[src/rtl/mem_port_arbiter.sv]
// Arbitrates instruction-fetch and data ports onto one single-port memory.
// Optional fetch starvation guard is enabled by defining ARB_STARVE_GUARD_EN.
module mem_port_arbiter #(
  parameter int AW       = 32,
  parameter int DW       = 32,
  parameter int MAX_WAIT = 4
) (
  input  logic          clk,
  input  logic          rst,
  input  logic          halt,
  input  logic          if_req,
  input  logic [AW-1:0] if_addr,
  output logic          if_ack,
  output logic          if_rvalid,
  output logic [DW-1:0] if_rdata,
  input  logic          d_req,
  input  logic          d_we,
  input  logic [AW-1:0] d_addr,
  input  logic [DW-1:0] d_wdata,
  output logic          d_ack,
  output logic          d_rvalid,
  output logic [DW-1:0] d_rdata,
  output logic          mem_en,
  output logic          mem_we,
  output logic [AW-1:0] mem_addr,
  output logic [DW-1:0] mem_wdata,
  input  logic [DW-1:0] mem_rdata
);

  typedef enum logic [1:0] {
    OWN_NONE  = 2'd0,
    OWN_FETCH = 2'd1,
    OWN_DATA  = 2'd2
  } owner_t;

  localparam logic [3:0] MAX_WAIT_C = 4'(MAX_WAIT);

  owner_t owner_r;
  owner_t owner_next_s;
  logic   grant_fetch_s;
  logic   grant_data_s;
  logic   force_fetch_s;

`ifdef ARB_STARVE_GUARD_EN
  logic [3:0] wait_cnt_r;

  // A fetch that has waited MAX_WAIT cycles pre-empts the data port
  assign force_fetch_s = if_req && !halt && (wait_cnt_r == MAX_WAIT_C);

  // Saturating count of consecutive refused, eligible fetch cycles
  always_ff @(posedge clk) begin
    if (rst) begin
      wait_cnt_r <= 4'd0;
    end else if (!if_req || halt || grant_fetch_s) begin
      wait_cnt_r <= 4'd0;
    end else if (wait_cnt_r != 4'hF) begin
      wait_cnt_r <= wait_cnt_r + 4'd1;
    end else begin
      wait_cnt_r <= wait_cnt_r;
    end
  end
`else
  logic unused_max_wait_s;

  assign force_fetch_s     = 1'b0;
  assign unused_max_wait_s = ^MAX_WAIT_C;
`endif

  // Single-winner grant: forced fetch, then data, then fetch when not halted
  always_comb begin
    grant_fetch_s = 1'b0;
    grant_data_s  = 1'b0;
    if (force_fetch_s) begin
      grant_fetch_s = 1'b1;
    end else if (d_req) begin
      grant_data_s = 1'b1;
    end else if (if_req && !halt) begin
      grant_fetch_s = 1'b1;
    end else begin
      grant_fetch_s = 1'b0;
      grant_data_s  = 1'b0;
    end
  end

  // Memory command mux; all fields are zero when nothing is granted
  always_comb begin
    mem_en    = 1'b0;
    mem_we    = 1'b0;
    mem_addr  = {AW{1'b0}};
    mem_wdata = {DW{1'b0}};
    if (grant_data_s) begin
      mem_en    = 1'b1;
      mem_we    = d_we;
      mem_addr  = d_addr;
      mem_wdata = d_wdata;
    end else if (grant_fetch_s) begin
      mem_en   = 1'b1;
      mem_addr = if_addr;
    end else begin
      mem_en = 1'b0;
    end
  end

  assign if_ack = grant_fetch_s;
  assign d_ack  = grant_data_s;

  // Owner of the read whose data returns next cycle; writes own nothing
  always_comb begin
    owner_next_s = OWN_NONE;
    if (grant_fetch_s) begin
      owner_next_s = OWN_FETCH;
    end else if (grant_data_s && !d_we) begin
      owner_next_s = OWN_DATA;
    end else begin
      owner_next_s = OWN_NONE;
    end
  end

  // Owner register; reset discards any read granted during reset
  always_ff @(posedge clk) begin
    if (rst) begin
      owner_r <= OWN_NONE;
    end else begin
      owner_r <= owner_next_s;
    end
  end

  // Route the read-valid strobe to the recorded owner
  always_comb begin
    if_rvalid = 1'b0;
    d_rvalid  = 1'b0;
    case (owner_r)
      OWN_FETCH: if_rvalid = 1'b1;
      OWN_DATA:  d_rvalid  = 1'b1;
      OWN_NONE:  if_rvalid = 1'b0;
      default: begin
        if_rvalid = 1'b0;
        d_rvalid  = 1'b0;
      end
    endcase
  end

  assign if_rdata = mem_rdata;
  assign d_rdata  = mem_rdata;

endmodule
[config.mk]
export PLATFORM = ihp-sg13g2
export DESIGN_NAME = mem_port_arbiter
export DESIGN_NICKNAME = d
export VERILOG_FILES = /design/src/rtl/mem_port_arbiter.sv
export SDC_FILE = /design/constraint.sdc
export NUM_CORES = 1
export LEC_CHECK = 0
export BUFFER_PORTS_ARGS = -buffer_cell sg13g2_buf_2
export CAP_MARGIN = 20
export CORE_AREA = 24 24 108 111
export CTS_CLUSTER_SIZE = 8
export DETAILED_ROUTE_END_ITERATION = 12
export DIE_AREA = 0 0 132 135
export PLACE_DENSITY = 0.9
export SLEW_MARGIN = 20
export SYNTH_ARGS = -nofsm -noshare
export SYNTH_HDL_FRONTEND = slang
export SYNTH_SLANG_ARGS = --single-unit
[constraint.sdc]
create_clock -name clk -period 1.09 [get_ports clk]
set_input_delay 0.109 -clock clk [delete_from_list [all_inputs] [get_ports clk]]
set_output_delay 0.109 -clock clk [all_outputs]
set_load 0.03 [all_outputs]
==> results of run 1 <==
through the flow:
step / area [um^2] / instances
final: 3100 / 340
after floorplan: 2060 / 221
after global routing: 3100 / 340
after global placement: 3060 / 337
after CTS: 3100 / 340
after detailed placement: 3060 / 337
kinds of logic after synthesis:
family | after synthesis | synth area share (%)
AOI/OAI and AO/OA | 32 | 14.1
DFF | 2 | 4.76
buffers and inverters | 81 | 37.3
other | 1 | 0.353
and+or+nand+nor | 104 | 43.5
worst min-delay path by stage:
stage               slack (ns)  cells past startpoint     endpoint          start
finish                    0.09                      2   owner_r[1]           d_we
CTS                       0.09                      2   owner_r[1]           d_we
detailed placement        0.22                      0  d_rdata[13]  mem_rdata[13]
global placement          0.22                      0  d_rdata[13]  mem_rdata[13]
global route              0.08                      2   owner_r[1]           d_we
floorplan                 0.16                      1   owner_r[1]           d_we
placed cells by master (no fill, tap or decap):
cell type / Yosys / layout
buf_2: 6 / 174
nor3_1: 1 / 1
tiehi: 1 / 2
nor2_1: 1 / 1
nand2b_2: 1 / 1
nor3_2: 1 / 1
nand2_1: 33 / 33
buf_8: 3 / 1
inv_1: 1 / 1
dfrbpq_1: 2 / 2
nand2b_1: 32 / 32
buf_1: 67 / 21
nor2b_1: 2 / 2
buf_4: 1 / 3
o21ai_1: 32 / 32
and2_1: 33 / 33
metal layers:
layer   vias up  track usage [%]
Metal1      857                -
Metal2      658             17.4
Metal3       21             10.9
Metal4        0            0.185
Metal5        -                0
area by class of cell:
class / instances / share of cell area [%]
tie: 2 / 0.468
timing repair buffer: 196 / 56.6
sequential: 2 / 3.16
inverter: 1 / 0.176
clock buffer: 3 / 1.40
multi-input combinational: 136 / 38.2
power breakdown:
| part | switching, uW | total, uW | internal (uW) |
|---|---|---|---|
| Clock | 28.6 | 128 | 99.5 |
| Combinational | 297 | 540 | 243 |
| Sequential | 0.545 | 103 | 102 |
synth_stat cells, drive strengths merged:
library cell  number
o21ai             32
buf               80
nor2b              2
nand2             33
dfrbpq             2
tiehi              1
nor2               1
nand2b            33
inv                1
and2              33
nor3               2
==> impl_metrics.json, run 1 <==
{
  "dpl.hpwl_um": 8990,
  "fin_nets": 476,
  "numCtsBuffers": 3,
  "coreArea_um2": 6990,
  "netlist_area_um2": 2060,
  "rsz0062_at_grt": "no",
  "min_period_over_period_pct": 86.1,
  "hp-class": "input port to register",
  "fin_util_pct": 44.4,
  "status": "completed",
  "critical_path.top_delay_family": "buffers and inverters",
  "worstSetupStartpoint": "d_req",
  "cts_tree": "done",
  "rows": 22,
  "port_buffers": 171,
  "post_cts.repair.setup_buffers": 0,
  "synth_top_cell_area_share_pct": 23.6,
  "fill_cells": 466,
  "wl_um": 9740,
  "drc": 0,
  "track_usage_pct": 6.92,
  "place_congestion": 0.611,
  "grt_pass1_wl_um": 13000,
  "yosysWarnings": 1,
  "cap_violations": 0,
  "synth_top_area_cell": "buf_1",
  "leakagePower_uw": 0.265,
  "path_depth": 6,
  "cts_root_buffer": "buf_4",
  "die_x_um": 132,
  "drt-initial-drc-count": 81,
  "synth_cell_types": 17,
  "wl_metal3_um": 4100,
  "seqCellArea_um2": 98.0,
  "drv_slew": 0,
  "initial_core_util_pct": 29.5,
  "clk_path_buf_depth": 2,
  "cts_hold_buffers": 0,
  "antenna_found_initial": 0,
  "cp.required_ns": 0.98,
  "netlist_instances": 220,
  "cts_htree_levels": 1,
  "ys_seq_area_share_pct": 4.76,
  "setup_ws_ns": 0.152,
  "vias": 1536,
  "cp-end-kind": "output port",
  "cp_num_buf_inv": 4,
  "startpoint_type": "input port",
  "metal4_length_um": 56,
  "setup_viol": 0,
  "synth_area_leaders": "buf_1 24%, and2_1 15%, nand2b_1 14%",
  "tightest_slew_ns": 0.170,
  "cp.arrival_ns": 0.83,
  "hold_violations": 0,
  "syn_area_per_cell_um2": 9.35,
  "die_h_um": 135,
  "largest_reg_flops": 2,
  "metal2_length_um": 5590,
  "taps": 0,
  "layout-drive-gt1-share_pct": 52.9,
  "reg.largest.list": "owner_r (2)",
  "multi_input_area_um2": 1180,
  "drv_fanout": 0,
  "worstSetupPathType": "input port to output port",
  "vias_per_cell": 4.52,
  "holdWs_ns": 0.0855,
  "slew_headroom_pct": 93.2,
  "io_pins": 268,
  "cellPowerDensity_nw_per_um2": 249,
  "timing.fmax_mhz": 1070,
  "crit_chain": "buf_2, buf_1, buf_1, nand2b_1, o21ai_1, buf_2",
  "grt_max_degree": 9,
  "design.die.area_um2": 17800,
  "dr.pass1.iters": 4,
  "preCtsSetupSlack_ns": 0.160,
  "regMostFlops": "owner_r",
  "ys_ff_latch": 2,
  "period_needed_ns": 0.938,
  "ir_worst_vdd_mv": 1.51,
  "grt_remaining_overflow": 0,
  "path_max_fanout": 7,
  "fin_tns_setup_ns": 0,
  "grt_pass1_vias": 1624,
  "clk_pin_slew_ns": 0.02,
  "area_growth_pct": 50.7,
  "top_layer": "Metal4",
  "cts.sinks": 2,
  "critPathMaxStageDelay_ns": 0.15,
  "crit_path_top_delay_cell": "buf_2",
  "routedWlPerCell_um": 28.7,
  "cts_resized": 0,
  "critPathCapture": "mem_addr[28]",
  "n_antenna_cell": 0,
  "ant_nets": 0,
  "power.total_uw": 771
}
(Power assumes the default switching activity.)
==> run 2: changes to the inputs <==
CORE_AREA = 24 24 111 114   (was 24 24 108 111)
DIE_AREA = 0 0 135 138   (was 0 0 132 135)
PLACE_DENSITY = 0.85   (was 0.9)
clock period = 1 ns   (was 1.09 ns; I/O delays follow)
==> run 2 against run 1 <==
Clock power is 10% higher. Sequential share of layout area barely moved. Combinational power is 11% higher.
==> impl_metrics.json, run 2 (synthesis results as in run 1) <==
{
  "worstSetupPathType": "input port to output port",
  "startpoint_type": "input port",
  "grt_remaining_overflow": 0,
  "slew_headroom_pct": 94.0,
  "cts_hold_buffers": 0,
  "dp.cells": 338,
  "cts_tree": "done",
  "initial_core_util_pct": 27.2,
  "ir_worst_vdd_mv": 2.49,
  "die_h_um": 138,
  "cap_violations": 0,
  "routedWlPerCell_um": 29.5,
  "n_antenna_cell": 0,
  "leakagePower_uw": 0.298,
  "fin_util_pct": 41.2,
  "drv_fanout": 0,
  "cp.required_ns": 0.90,
  "port_buffers": 171,
  "preCtsSetupSlack_ns": 0.112,
  "place_congestion": 0.594,
  "rsz0062_at_grt": "no",
  "status": "completed",
  "numCtsBuffers": 3,
  "setup_viol": 0,
  "cts_htree_levels": 1,
  "die_x_um": 135,
  "tightest_slew_ns": 0.151,
  "min_period_over_period_pct": 88.2,
  "fin_tns_setup_ns": 0,
  "layout-drive-gt1-share_pct": 53.7,
  "rows": 23,
  "timing.fmax_mhz": 1130,
  "fill_cells": 517,
  "clk_pin_slew_ns": 0.02,
  "cp-end-kind": "output port",
  "post_cts.repair.setup_buffers": 0,
  "vias": 1632,
  "area_growth_pct": 51.3,
  "cts_root_buffer": "buf_4",
  "period_needed_ns": 0.882,
  "setup_ws_ns": 0.118,
  "cts.sinks": 2,
  "drc": 0,
  "coreArea_um2": 7550,
  "drt-initial-drc-count": 113,
  "cellPowerDensity_nw_per_um2": 273,
  "clk_path_buf_depth": 2,
  "drv_slew": 0,
  "largest_reg_flops": 2,
  "track_usage_pct": 6.93,
  "io_pins": 268,
  "layout_common_cells": "177 x buf_2, 33 x and2_1, 33 x nand2_1",
  "reg.largest.list": "owner_r (2)",
  "ant_nets": 0,
  "hold_violations": 0,
  "fin_nets": 477,
  "cts_resized": 0,
  "grt_max_degree": 9,
  "antenna_found_initial": 0,
  "cp.arrival_ns": 0.78,
  "grt_pass1_vias": 1679,
  "fin_cells": 341,
  "dpl.hpwl_um": 9260,
  "hp-class": "input port to register",
  "dr.pass1.iters": 4,
  "wl_um": 10100,
  "holdWs_ns": 0.0746,
  "path_max_fanout": 8,
  "regMostFlops": "owner_r",
  "taps": 0,
  "grt_pass1_wl_um": 13800,
  "vias_per_cell": 4.79,
  "final_common_cell": "buf_2",
  "design.die.area_um2": 18600
}
-- run 2: cell type report --
| type | count | area, um^2 | share of cell area [%] |
|---|---|---|---|
| timing repair buffer | 197 | 1770 | 56.8 |
| multi-input combinational | 136 | 1180 | 38.1 |
| sequential | 2 | 98.0 | 3.15 |
| clock buffer | 3 | 43.5 | 1.40 |
| tie | 2 | 14.5 | 0.466 |
| inverter | 1 | 5.44 | 0.175 |
-- run 2: report_power, final --
group	switching (uW)	internal (uW)	total (uW)
clock network	32.0	108	141
logic	330	267	597
registers	0.732	111	112
total	363	487	850
-- run 2: layer usage --
layer   global-route usage (%)  vias up  wire (um)
Metal1                       -      857          -
Metal5                       0        -          0
Metal2                    18.6      737       5960
Metal4                   0.120        0        144
Metal3                    9.90       38       3950
-- run 2: final timing paths --
check,cells past startpoint,end,start,slack [ns]
max,6,mem_addr[16],d_req,0.12
min,2,owner_r[1],d_we,0.07
-- run 2: through the flow --
step	cell area (um^2)	total power [uW]
CTS	3110	857
global placement	3070	701
floorplan	2060	627
finish	3110	850
detailed placement	3070	712
global route	3110	904
-- run 2: worst max-delay path, stage by stage --
cell	delay, ns
buf_2	0.10
buf_2	0.10
buf_1	0.12
nand2b_1	0.11
o21ai_1	0.10
buf_2	0.14
==> run 3: changes to the inputs <==
CELL_PAD_IN_SITES_DETAIL_PLACEMENT = 0   (was unset)
CELL_PAD_IN_SITES_GLOBAL_PLACEMENT = 1   (was unset)
CORE_AREA = 24 24 143 146   (was 24 24 111 114)
DIE_AREA = 0 0 167 170   (was 0 0 135 138)
MAX_ROUTING_LAYER = Metal4   (was unset)
PLACE_DENSITY = 0.84   (was 0.85)
RECOVER_POWER = 50   (was unset)
==> run 3 against run 2 <==
Sequential share of layout area shrank 0.089 points. Wire length grew 3.7%. Sequential power is essentially flat. Critical path type unchanged. Largest power group unchanged.
==> impl_metrics.json, run 3 (synthesis results as in run 1) <==
{
  "status": "completed",
  "grt_pass1_vias": 1731,
  "rows": 31,
  "preCtsSetupSlack_ns": 0.0433,
  "fin_tns_setup_ns": 0,
  "vias_per_cell": 4.67,
  "period_needed_ns": 0.909,
  "hold_violations": 0,
  "initial_core_util_pct": 14.8,
  "layout_common_cells": "174 x buf_2, 33 x and2_1, 33 x nand2_1",
  "die_h_um": 170,
  "grt_max_degree": 9,
  "dpl.hpwl_um": 9610,
  "dr.pass1.iters": 4,
  "cp.required_ns": 0.90,
  "startpoint_type": "input port",
  "cp-end-kind": "output port",
  "holdWs_ns": 0.0727,
  "port_buffers": 171,
  "worstHoldStart": "d_we",
  "cp.arrival_ns": 0.81,
  "coreArea_um2": 13900,
  "drt-initial-drc-count": 58,
  "timing.fmax_mhz": 1100,
  "ir_worst_vdd_mv": 3.49,
  "tightest_slew_ns": 0.145,
  "cellPowerDensity_nw_per_um2": 272,
  "clk_path_buf_depth": 2,
  "worstSetupStartpoint": "d_req",
  "dp.cells": 336,
  "setup_viol": 0,
  "reg.largest.list": "owner_r (2)",
  "design.die.area_um2": 28400,
  "place_congestion": 0.745,
  "cap_violations": 0,
  "area_growth_pct": 55.7,
  "drv_slew": 0,
  "io_pins": 268,
  "final_common_cell": "buf_2",
  "worstSetupPathType": "input port to output port",
  "n_antenna_cell": 0,
  "clk_pin_slew_ns": 0.02,
  "cts_htree_levels": 1,
  "routedWlPerCell_um": 30.8,
  "post_cts.repair.setup_buffers": 0,
  "numCtsBuffers": 3,
  "cts_tree": "done",
  "regMostFlops": "owner_r",
  "grt_remaining_overflow": 0,
  "slew_headroom_pct": 94.2,
  "fin_cells": 339,
  "taps": 0,
  "cts_root_buffer": "buf_4",
  "cts_hold_buffers": 0,
  "crit_path_top_delay_cell": "buf_2",
  "power.total_uw": 873,
  "largest_reg_flops": 2,
  "drc": 0,
  "layout-drive-gt1-share_pct": 55.8,
  "hp-class": "input port to register",
  "die_x_um": 167,
  "wl_um": 10400,
  "fin_nets": 475,
  "path_max_fanout": 8,
  "fill_cells": 1028,
  "grt_pass1_wl_um": 13900,
  "ant_nets": 0,
  "min_period_over_period_pct": 90.9,
  "crit_chain": "buf_2, buf_8, buf_8, buf_2, nand2b_1, o21ai_1, buf_2",
  "setup_ws_ns": 0.0914,
  "antenna_found_initial": 0,
  "drv_fanout": 0,
  "cts_resized": 0,
  "cts.sinks": 2,
  "vias": 1584,
  "crit_path_frequent_cell": "buf_2",
  "rsz0062_at_grt": "no",
  "track_usage_pct": 6.26,
  "leakagePower_uw": 0.687,
  "critPathMaxStageDelay_ns": 0.15
}
run 3: changes by cell type in the layout (fill, tap and decap cells not counted):
cell / before / now
buf_2: 177 / 174
buf_4: 3 / 7
buf_1: 19 / 11
buf_8: 1 / 6
run 3: layout make-up:
cell class	count	area (um^2)	area share, %
sequential	2	98.0	3.06
timing repair buffer	195	1860	58.0
inverter	1	5.44	0.170
tie	2	14.5	0.453
multi-input combinational	136	1180	37.0
clock buffer	3	43.5	1.36
run 3: final timing paths:
kind | depth (start not counted) | to
worst min-delay path | 2 | owner_r[1]
worst max-delay path | 7 | mem_addr[7]
run 3: metal layers:
metal	GRT usage, %	part of all wire, %	wire length [um]
Metal2	10.7	54	5680
Metal3	7.55	45	4680
Metal4	0.160	0.63	66
Metal5	-	0	0
run 3: report_power, final:
part	internal, uW	switching [uW]	total, uW
Clock	108	33.0	142
Sequential	111	0.604	112
Combinational	285	334	619
Total	505	367	873
run 3: worst max-delay path, delay by kind of cell:
family                 cells  cell delay (ns)
buffers and inverters      5             0.51
AO/OA/AOI/OAI              1             0.10
AND/OR/NAND/NOR            1             0.09
run 3: metrics by stage:
stage	cell area, um^2	utilization, %
2_1_floorplan	2060	-
3_3_place_gp	3160	22.7
3_5_place_dp	3160	22.8
4_1_cts	3210	23.1
5_1_grt	3200	23.1
6_report	3200	23.1
